<file path="src/rtl/gpio_pkg.sv">
// Shared constants for the memory-mapped GPIO port: bus address width and register indices.
package gpio_pkg;

  localparam int AddrWidth = 3;

  localparam logic [AddrWidth-1:0] GPIO_IN      = 3'd0;
  localparam logic [AddrWidth-1:0] GPIO_OUT     = 3'd1;
  localparam logic [AddrWidth-1:0] GPIO_OUT_SET = 3'd2;
  localparam logic [AddrWidth-1:0] GPIO_OUT_CLR = 3'd3;
  localparam logic [AddrWidth-1:0] GPIO_RISE_EN = 3'd4;
  localparam logic [AddrWidth-1:0] GPIO_FALL_EN = 3'd5;
  localparam logic [AddrWidth-1:0] GPIO_STATUS  = 3'd6;

endpackage

</file>
<file path="src/rtl/gpio_port_mm_if.sv">
// Memory bus between the multicycle datapath (master) and the GPIO port (slave).
interface gpio_port_mm_if #(
  parameter int DataWidth = 32
) ();

  logic                           bus_valid;
  logic                           bus_we;
  logic [gpio_pkg::AddrWidth-1:0] bus_addr;
  logic [DataWidth-1:0]           bus_wdata;
  logic [DataWidth-1:0]           bus_rdata;
  logic                           bus_ready;

  modport master (
    output bus_valid, bus_we, bus_addr, bus_wdata,
    input  bus_rdata, bus_ready
  );

  modport slave (
    input  bus_valid, bus_we, bus_addr, bus_wdata,
    output bus_rdata, bus_ready
  );

endinterface

</file>
<file path="src/rtl/gpio_debounce.sv">
// One input pin: multi-flop synchroniser followed by a stability counter that
// only accepts a new level after DebounceCycles consecutive mismatching cycles.
module gpio_debounce #(
  parameter int SyncStages     = 2,
  parameter int DebounceCycles = 4
) (
  input  logic clk,
  input  logic reset,
  input  logic pin,
  output logic level
);

  localparam int CntW = (DebounceCycles > 1) ? $clog2(DebounceCycles) : 1;

  logic [SyncStages-1:0] sync_q;
  logic [CntW-1:0]       cnt_q;
  logic                  sync_out;

  assign sync_out = sync_q[SyncStages-1];

  always_ff @(posedge clk or posedge reset) begin
    if (reset) begin
      sync_q <= '0;
      cnt_q  <= '0;
      level  <= 1'b0;
    end else begin
      sync_q <= {sync_q[SyncStages-2:0], pin};
      if (sync_out == level) begin
        cnt_q <= '0;
      end else if (cnt_q == CntW'(DebounceCycles - 1)) begin
        // mismatch has now lasted DebounceCycles cycles
        level <= sync_out;
        cnt_q <= '0;
      end else begin
        cnt_q <= cnt_q + CntW'(1);
      end
    end
  end

endmodule

</file>
<file path="src/rtl/gpio_port_mm.sv">
// Memory-mapped GPIO port: debounced inputs with edge capture and a level irq,
// output register with atomic set/clear, one-cycle-latency bus slave.
module gpio_port_mm
  import gpio_pkg::*;
#(
  parameter int DataWidth      = 32,
  parameter int NumPins        = 8,
  parameter int SyncStages     = 2,
  parameter int DebounceCycles = 4
) (
  input  logic               clk,
  input  logic               reset,
  input  logic [NumPins-1:0] GPIO_i,
  output logic [NumPins-1:0] GPIO_o,
  output logic               irq,
  gpio_port_mm_if.slave      bus
);

  logic [NumPins-1:0]   deb;
  logic [NumPins-1:0]   prev_q;
  logic [NumPins-1:0]   out_q;
  logic [NumPins-1:0]   rise_en_q;
  logic [NumPins-1:0]   fall_en_q;
  logic [NumPins-1:0]   status_q;
  logic [NumPins-1:0]   status_d;
  logic [NumPins-1:0]   edge_set;
  logic [NumPins-1:0]   w1c;
  logic [NumPins-1:0]   wpins;
  logic [NumPins-1:0]   rd_pins;
  logic [DataWidth-1:0] rdata_q;
  logic                 ready_q;
  logic                 wr;
  logic                 unused_wdata;

  for (genvar i = 0; i < NumPins; i++) begin : g_pin
    gpio_debounce #(
      .SyncStages    (SyncStages),
      .DebounceCycles(DebounceCycles)
    ) u_db (
      .clk  (clk),
      .reset(reset),
      .pin  (GPIO_i[i]),
      .level(deb[i])
    );
  end

  assign wr           = bus.bus_valid & bus.bus_we;
  assign wpins        = bus.bus_wdata[NumPins-1:0];
  assign unused_wdata = ^bus.bus_wdata;

  // edge set is ORed in after the clear so a same-cycle capture survives W1C
  assign edge_set = (deb & ~prev_q & rise_en_q) | (~deb & prev_q & fall_en_q);
  assign w1c      = (wr && bus.bus_addr == GPIO_STATUS) ? wpins : '0;
  assign status_d = (status_q & ~w1c) | edge_set;

  always_comb begin
    rd_pins = '0;
    case (bus.bus_addr)
      GPIO_IN:      rd_pins = deb;
      GPIO_OUT:     rd_pins = out_q;
      GPIO_RISE_EN: rd_pins = rise_en_q;
      GPIO_FALL_EN: rd_pins = fall_en_q;
      GPIO_STATUS:  rd_pins = status_q;
      default:      rd_pins = '0;
    endcase
  end

  always_ff @(posedge clk or posedge reset) begin
    if (reset) begin
      out_q     <= '0;
      rise_en_q <= '0;
      fall_en_q <= '0;
      status_q  <= '0;
      prev_q    <= '0;
      rdata_q   <= '0;
      ready_q   <= 1'b0;
    end else begin
      prev_q   <= deb;
      status_q <= status_d;
      ready_q  <= bus.bus_valid;
      if (bus.bus_valid) rdata_q <= DataWidth'(rd_pins);
      if (wr) begin
        case (bus.bus_addr)
          GPIO_OUT:     out_q     <= wpins;
          GPIO_OUT_SET: out_q     <= out_q | wpins;
          GPIO_OUT_CLR: out_q     <= out_q & ~wpins;
          GPIO_RISE_EN: rise_en_q <= wpins;
          GPIO_FALL_EN: fall_en_q <= wpins;
          default:      ;
        endcase
      end
    end
  end

  assign GPIO_o        = out_q;
  assign irq           = |status_q;
  assign bus.bus_rdata = rdata_q;
  assign bus.bus_ready = ready_q;

endmodule

</file>
<file path="src/flat_wrapper.sv">
// flat-port wrapper written by rule: the top's interface ports become plain ports
module gpio_port_mm_flat import gpio_pkg::*;
#(
  parameter int DataWidth      = 32,
  parameter int NumPins        = 8,
  parameter int SyncStages     = 2,
  parameter int DebounceCycles = 4
)
  (clk, reset, GPIO_i, GPIO_o, irq, bus_bus_valid, bus_bus_we, bus_bus_addr, bus_bus_wdata, bus_bus_rdata, bus_bus_ready);
  gpio_port_mm_if #(.DataWidth(DataWidth)) bus_i ();
  input  logic clk;
  input  logic reset;
  input  logic [NumPins-1:0] GPIO_i;
  output logic [NumPins-1:0] GPIO_o;
  output logic irq;
  input wire logic [$bits(bus_i.bus_valid)-1:0] bus_bus_valid;
  input wire logic [$bits(bus_i.bus_we)-1:0] bus_bus_we;
  input wire logic [$bits(bus_i.bus_addr)-1:0] bus_bus_addr;
  input wire logic [$bits(bus_i.bus_wdata)-1:0] bus_bus_wdata;
  output wire logic [$bits(bus_i.bus_rdata)-1:0] bus_bus_rdata;
  output wire logic [$bits(bus_i.bus_ready)-1:0] bus_bus_ready;
  assign bus_i.bus_valid = bus_bus_valid;
  assign bus_i.bus_we = bus_bus_we;
  assign bus_i.bus_addr = bus_bus_addr;
  assign bus_i.bus_wdata = bus_bus_wdata;
  assign bus_bus_rdata = bus_i.bus_rdata;
  assign bus_bus_ready = bus_i.bus_ready;
  gpio_port_mm #(.DataWidth(DataWidth), .NumPins(NumPins), .SyncStages(SyncStages), .DebounceCycles(DebounceCycles)) u_core (.clk(clk), .reset(reset), .GPIO_i(GPIO_i), .GPIO_o(GPIO_o), .irq(irq), .bus(bus_i));
endmodule
</file>
<file path="config.mk">
export PLATFORM = ihp-sg13g2
export DESIGN_NAME = gpio_port_mm_flat
export DESIGN_NICKNAME = d
export VERILOG_FILES = /design/src/rtl/gpio_pkg.sv /design/src/rtl/gpio_port_mm_if.sv /design/src/rtl/gpio_debounce.sv /design/src/rtl/gpio_port_mm.sv /design/src/flat_wrapper.sv
export SDC_FILE = /design/constraint.sdc
export NUM_CORES = 1
export LEC_CHECK = 0
export ABC_CLOCK_PERIOD_IN_PS = 1800
export CAP_MARGIN = 20
export CELL_PAD_IN_SITES_DETAIL_PLACEMENT = 0
export CELL_PAD_IN_SITES_GLOBAL_PLACEMENT = 2
export CORE_ASPECT_RATIO = 0.5
export CORE_UTILIZATION = 40
export DETAILED_ROUTE_END_ITERATION = 8
export DONT_BUFFER_PORTS = 1
export PLACE_DENSITY = 0.86
export SLEW_MARGIN = 20
export SYNTH_ARGS = -nofsm -noshare
export SYNTH_HDL_FRONTEND = slang
export SYNTH_HIERARCHICAL = 1
export SYNTH_SLANG_ARGS = --single-unit
</file>
<file path="constraint.sdc">
create_clock -name clk -period 1.8 [get_ports clk]
set_clock_uncertainty 0.05 [all_clocks]
set_input_delay 0.27 -clock clk [delete_from_list [all_inputs] [get_ports clk]]
set_output_delay 0.27 -clock clk [all_outputs]
set_load 0.005 [all_outputs]
</file>
* Word-level counts from Yosys, hierarchy flattened
Index checks and enable logic that the tools add are counted.
** Operators by class
- Muxes and demuxes :: 19
- Equality and inequality tests :: 22
- Bitwise gates (word level) :: 22
- Reduce and logical (&&, ||, !) cells :: 15
- Add/sub/neg operators :: 8
** Operators by type and width (count)
- bitwise AND 8 bit :: 6
- one-hot mux 8 bit (5 select lines) :: 1
- 2-to-1 mux 2 bit :: 16
- inverter 8 bit :: 4
- bitwise OR 8 bit :: 3
- one-hot mux 8 bit (3 select lines) :: 1
- AND reduction 2 bit :: 11
- adder 2 x 1 -> 2 bit, second input constant :: 8
- equality test 2 bit, second input constant :: 8
- equality test 3 bit, second input constant :: 3
- equality test 1 bit :: 8
- 2-to-1 mux 8 bit :: 1
- inverter 1 bit :: 8
- OR reduction 8 bit :: 1
- equality test 3 x 2 -> 1 bit, second input constant :: 2
- equality test 3 x 1 -> 1 bit, second input constant :: 1
- zero test 3 bit :: 1
- nonzero test 3 bit :: 1
- bitwise AND 1 bit :: 1
- logical AND 1 bit :: 1
** Storage, ports and cells
- Register bits after elaboration :: 89
- Bits of input ports :: 47
- Output and inout bits :: 42
- Word-level logic and storage cells :: 117

* Longest topological paths before layout
Gate-level depths: netlist (run 1).
- Depth after elaboration :: 6
- Depth in mapped cells :: 6
- Mapped depth without buffers :: 4

* Cells and area by module
The synthesis (run 1) kept the hierarchy.
** Modules (own cells, without submodules)
- gpio_port_mm :: sequential area each 2400.5 um2, area each 4494.2 um2, cells each 240, times used 1
- gpio_debounce :: sequential area each 244.9 um2, area each 323.0 um2, cells each 12, times used 8

* Worst setup path after synthesis (run 1)
No wires, ideal clock.
- Path type :: input port to flip-flop
- From :: in bus_bus_addr[0]
- To :: reg u_core.rise_en_q[0]
- Path slack :: 0.660 ns
- Arrival time :: 0.968 ns
- Path buffers :: 1
- Data required time :: 1.628 ns
- Stages :: 3
- Setup time :: 0.122 ns
- Path through :: buf_2 -> nor4_2 -> mux2_1
** Between the ends
- Cells in the longest elaborated chain, start to end :: 2
** RTL lines
- start, declared :: RTL line flat_wrapper.sv:18 : input wire logic [$bits(bus_i.bus_addr)-1:0] bus_bus_addr;
- equality test 3 bit :: RTL line gpio_port_mm.sv:83 : case (bus.bus_addr)
- AND reduction 2 bit (no source line)
- end signal, assigned :: RTL line gpio_port_mm.sv:87 : GPIO_RISE_EN: rise_en_q <= wpins;
- end, declared :: RTL line gpio_port_mm.sv:22 : logic [NumPins-1:0] rise_en_q;
No other way between the ends.
A chain may end at the register's enable or synchronous reset.

* Worst setup path in the final report (run 1)
- From :: reg u_core.status_q[2]
- To :: out irq
** Between the ends
- Cells in the longest elaborated chain, start to end :: 1
** RTL lines
- start, declared :: RTL line gpio_port_mm.sv:24 : logic [NumPins-1:0] status_q;
- start signal, assigned :: RTL line gpio_port_mm.sv:79 : status_q <= status_d;
- OR reduction 8 bit :: RTL line gpio_port_mm.sv:96 : assign irq = |status_q;
- end, declared :: RTL line flat_wrapper.sv:15 : output logic irq;
No other way between the ends.

==> results of run 1 <==
==> logic make-up after synthesis <==
kind of cell	count (synthesis)	synth area share, %
other cells	1	0.103
xor+xnor	16	3.28
mux	34	9.84
buf+inv	54	5.56
compound gates	46	7.12
simple gates	96	12.5
flops	89	61.6
==> timing repair <==
| action | 4_1_cts | 5_1_grt |
|---|---|---|
| endpoints found under the hold margin | 11 | 1 |
| endpoints found under the setup margin | 0 | 0 |
| hold buffers | 10 | 1 |
==> registers in the layout, summed over array words and instances, names as in the netlist <==
signal                    flops
u_core/rise_en_q              8
u_core/GPIO_o                 8
u_core/status_q               8
u_core/g_pin.u_db/cnt_q      16
u_core/g_pin.u_db/sync_q     16
u_core/bus.bus_rdata          8
u_core/fall_en_q              8
u_core/g_pin.u_db/level       8
u_core/bus.bus_ready          1
u_core/prev_q                 8
==> worst max-delay path by stage <==
stage | startpoint | to | slack (ns)
3_3_place_gp | bus_bus_addr[1] | u_core/fall_en_q[4] | 0.53
5_1_grt | u_core/status_q[2] | irq | 0.55
2_1_floorplan | reset | u_core/GPIO_o[0] | 0.42
3_5_place_dp | bus_bus_addr[1] | u_core/fall_en_q[3] | 0.53
4_1_cts | u_core/status_q[2] | irq | 0.61
6_report | u_core/status_q[2] | irq | 0.67
==> synthesized netlist by cell type (4+ instances only) <==
cell / count
mux2_1: 30
a221oi_1: 9
and2_1: 4
buf_1: 26
mux4_1: 4
a21oi_1: 11
a21o_1: 9
nand2_2: 9
nand2_1: 28
inv_1: 23
xnor2_1: 16
o21ai_1: 14
nor2_1: 22
dfrbpq_1: 89
nand3_1: 5
nand3b_1: 11
==> final cells by class <==
| cell class | instances | area (um2) |
|---|---|---|
| Fill cell | 925 | 9000 |
| Clock inverter | 7 | 38.1 |
| Tie cell | 24 | 174 |
| Inverter | 24 | 132 |
| Timing Repair Buffer | 22 | 259 |
| Clock buffer | 17 | 749 |
| Multi-Input combinational cell | 192 | 2320 |
| Sequential cell | 89 | 4360 |
==> layout by cell type, fill, tap and decap left out, drive strengths merged, types with 14 or more instances in the layout <==
| cell | netlist | final |
|---|---|---|
| dfrbpq | 89 | 89 |
| tielo | 1 | 24 |
| inv | 24 | 31 |
| o21ai | 14 | 14 |
| nand2 | 37 | 37 |
| xnor2 | 16 | 16 |
| buf | 30 | 28 |
| mux2 | 30 | 30 |
| nor2 | 23 | 23 |
==> routing by layer <==
metal / track usage, % / up-vias / wire length, um
Metal2: 14.3 / 1172 / 6270
Metal4: 0.206 / 3 / 396
Metal3: 8.80 / 69 / 5170
Metal1: - / 1244 / -
Metal5: 0 / - / 5
==> power by group through the flow <==
stage	logic (mW)	registers [mW]	clock network [mW]
finish	0.587	3.65	1.94
global route	0.652	3.71	2.04
CTS	0.586	3.66	1.97
detailed placement	0.563	3.69	0
global placement	0.534	3.65	0
floorplan	0.510	3.57	0
==> qor.txt, run 1 <==
Starting Density = 41.6%
die span in y = 129 um
Crit Path Class = flip-flop to output pin
Worst Tran Pin Value = 0.534 ns
Diodes inserted = 0
final core utilization = 47.2%
pin count of the biggest net entering global routing = 20
Internal = 5.04 mW
Pleak = 623 nW
Net Sw Power = 1.13 mW
Worst Path Required = 1.48 ns
Hold Startpoint = bus_bus_wdata[0]
worst hold path endpoint = u_core/GPIO_o[0]
combinational fraction of design power = 9.5%
HP Class = input pin to flip-flop
Final Setup Violations = 0
drt first pass iters = 4
routed vias/inst = 6.63
vias in the first global route = 2,564
die area = 0.0288 mm2
switch share = 18.4%
DR WL/cell = 31.6 um
clock slew at reported path FFs = 0.03 ns
maxcap violations = 0
Syn. warnings = 12
Yosys top cell area share = 61.6%
register-to-register setup slack = 0.96 ns
Core ar. = 0.0170 mm2
Setup WS post-layout = 0.669 ns
Max rail drop VDD = 4420 uV
clock period minus worst slack = 1.13 ns
cells along the critical path = nor4_1, nand2_1
post-CTS sizing = 0
initial antenna violation count = 0
syn_area_per_cell = 21.1 um2
clock network power share = 31.4%
kind of cell adding the most delay to the critical path = simple AND/OR/NAND/NOR gates
Setup WS pre-CTS = 0.531 ns
Area growth, synth to finish = 13.5%
CTS Buf Count = 17
1st-iter DRT viols = 175
GR Overflow Total = 0
nature of the critical path startpoint = flip-flop
Layout Nets = 417
CP endpoint kind = output pin
dpl cell area = 0.00706 mm2
cell depth of the worst min-delay path = 1
Synth area leader = dfrbpq_1
width of the die = 223 um
final hold slack = 0.0105 ns
Clk Latency, worst-skew pair = 0.29 ns
clock sink count = 89
worst-path fanout max = 3
Final Wtd Congestion = 0.453
Crit path arrival time = 0.81 ns
Gate Count Post-Synth = 336
Top Ports = 89
DRC = 0
Tcrit/Tclk final = 62.8%
Final Max Tran Viols = 0
R2R depth = 4
total track usage = 5.66%
R2R Path End = u_core/bus.bus_rdata[6]
Worst path max stage delay = 0.19 ns
Critical Path Stages = 2
CTS root buf = buf_8
detailed placement HPWL = 8980 um
final setup TNS = 0 ns
outcome = complete, but fails checks
post-CTS setup buffers = 0
Top FF cell, synth = dfrbpq_1
Power, Total = 6.18 mW
TritonCTS clock tree = built
Non-Filler Instances = 375
H-tree depth = 4
Max-slew headroom = 78.7%
Final Hold Viols = 0
total routed wirelength = 11,800 um
Final ANT Viol Nets = 0
share of cells above drive strength 1 = 8.27%
pins over their fanout limit = 1
Clock Path Buffers = 2
Seq/Total Area, Yosys = 61.6%
num tapcells = 0
sequential share of power = 59.1%
ratio of total power to cell area = 769 mW/mm2
Placed Cells = 340
first-pass GRT wire length = 17,900 um
Highest Clock Rate = 0.884 GHz
Final Instance Area = 0.00803 mm2
#FFs+latches synth = 89
Syn Std Cell Area = 0.00708 mm2
# port buffers = 0
Crit-path slowest cell = dfrbpq_1
Crit Reg-Reg Startpoint = u_core/g_pin[6].u_db/level
Buf/Inv on CP = 0
Synth area leaders = dfrbpq_1, mux2_1, xnor2_1, nand2_1, buf_1
violated checks = max-fanout violations
Vias = 2,488
RSZ-0062 raised after global routing = false
post-synthesis cell type count = 31
Core Rows = 24
Note: power is estimated with default switching activity, not from simulation.
==> run 2, diff against run 1 <==
Settings changed: ABC_CLOCK_PERIOD_IN_PS 1800 to 1000, CORE_UTILIZATION 40 to 38.
Clock period 1.8 ns to 1 ns, I/O delays scaled along.
==> run 2 against run 1 <==
Clock power is 81% higher. Design area rose by 3.8%. The flow still finishes with violations (max-fanout violations). Sequential cell count stayed put. Combinational power rose by 98%. Critical path type unchanged. Setup slack lost 0.63 ns. Largest cell class unchanged. Hold slack got worse by 0.0078 ns. Via count rose by 3.5%.
==> qor.txt, run 2 (synthesis gave the netlist of run 1 again) <==
outcome = complete, but fails checks
violated checks = max-fanout violations
Hold Startpoint = bus_bus_addr[1]
clock slew at reported path FFs = 0.03 ns
Pleak = 678 nW
Top Registers = u_core/g_pin.u_db/cnt_q x16, u_core/g_pin.u_db/sync_q x16
ratio of total power to cell area = 1350 mW/mm2
total track usage = 5.72%
vias in the first global route = 2,816
DR WL/cell = 31.7 um
Crit Path Class = flip-flop to output pin
Core ar. = 0.0182 mm2
maxcap violations = 0
pin count of the biggest net entering global routing = 19
Crit Reg-Reg Startpoint = u_core/GPIO_o[6]
most frequent cells in the layout = dfrbpq_1, mux2_1, inv_1
Worst Tran Pin Value = 0.282 ns
Final Wtd Congestion = 0.493
Worst path max stage delay = 0.19 ns
H-tree depth = 4
Metal4 wire len = 323 um
RSZ-0062 raised after global routing = false
width of the die = 228 um
Metal3 wire len = 5370 um
Final Max Tran Viols = 0
Core Rows = 25
clock sink count = 89
Area growth, synth to finish = 17.7%
Final Hold Viols = 0
Clk Latency, worst-skew pair = 0.29 ns
Power, Total = 11.2 mW
Final ANT Viol Nets = 0
num tapcells = 0
total routed wirelength = 12,600 um
Clock Path Buffers = 2
nature of the critical path startpoint = flip-flop
1st-iter DRT viols = 171
first-pass GRT wire length = 19,500 um
Top Metal Used = Metal4
share of cells above drive strength 1 = 10.3%
Highest Clock Rate = 1.04 GHz
Crit path arrival time = 0.76 ns
# port buffers = 0
dpl cell area = 0.00717 mm2
area of the multi-input gates = 0.00234 mm2
Tcrit/Tclk final = 95.8%
initial antenna violation count = 0
Buf/Inv on CP = 0
CTS Buf Count = 17
Diodes inserted = 0
CTS root buf = buf_8
wl on Metal2 = 6900 um
fill cell count = 1,017
most common cell after layout, fill and taps aside = dfrbpq_1
cells along the critical path = nor4_2, nand2_2
GR Overflow Total = 0
die area = 0.0300 mm2
FF+latch area = 0.00436 mm2
Crit-path slowest cell = dfrbpq_2
final setup TNS = 0 ns
kind of cell adding the most delay to the critical path = simple AND/OR/NAND/NOR gates
Vias = 2,575
TritonCTS clock tree = built
Layout Nets = 439
DRC = 0
worst-path fanout max = 2
routed vias/inst = 6.49
Worst Path Required = 0.80 ns
detailed placement HPWL = 9020 um
pins over their fanout limit = 1
drt first pass iters = 4
Max-slew headroom = 88.8%
die span in y = 132 um
Final Instance Area = 0.00833 mm2
Max rail drop VDD = 25,400 uV
Top Ports = 89
CP endpoint kind = output pin
Crit. Startpoint = u_core/status_q[7]
HP Class = input pin to flip-flop
Final Setup Violations = 0
Starting Density = 38.9%
clock period minus worst slack = 0.958 ns
## run 2: area by class of cell
type                    instances  share of cell area, %
clock buffers                  17                   8.99
clock inverters                 7                  0.457
inverters                      24                   1.61
multi-input cells             192                   28.1
flip-flops and latches         89                   52.4
tie cells                      24                   2.09
repair buffers                 44                   6.38
## run 2: timing repair
action | 4_1_cts | 5_1_grt
hold buffers | 20 | 1
pin swaps | 1 | 2
setup endpoints to repair | 1 | 1
resized for setup | 2 | 3
endpoints found under the hold margin | 45 | 1
setup buffers | 0 | 1
## run 2: routing by layer
| metal | global-route usage, % | up-vias |
|---|---|---|
| Metal2 | 14.6 | 1237 |
| Metal4 | 0.0587 | 0 |
| Metal3 | 8.82 | 42 |
| Metal1 | - | 1296 |
| Metal5 | 0 | - |
## run 2: path summary, 6_finish.rpt
path                                             endpoint  slack [ns]  cells after the start
max in group asynchronous         u_core/bus.bus_rdata[2]        0.56                      3
min                                      u_core/GPIO_o[6]       0.003                      2
min reg2reg                u_core/g_pin[1].u_db/sync_q[1]        0.14                      0
max reg2reg                       u_core/bus.bus_rdata[6]        0.20                      4
max                                                   irq        0.04                      2
min in group asynchronous  u_core/g_pin[5].u_db/sync_q[0]        0.04                      1
## run 2: stage by stage
stage	instances	hold slack [ns]	utilization, %	setup slack, ns
2_1_floorplan	359	0.132	-	-0.0125
3_3_place_gp	351	0.132	39.4	0.0504
3_5_place_dp	351	0.132	39.4	0.0636
4_1_cts	395	0.00394	45.6	0.00409
5_1_grt	397	0.00603	45.8	0.000943
6_report	397	0.00272	45.8	0.0422
## run 2: where the power goes
part           total [mW]  internal (mW)  switching, mW
combinational        1.16          0.688          0.468
clock                3.51           2.41           1.10
sequential           6.56           6.02          0.533
total                11.2           9.12           2.10
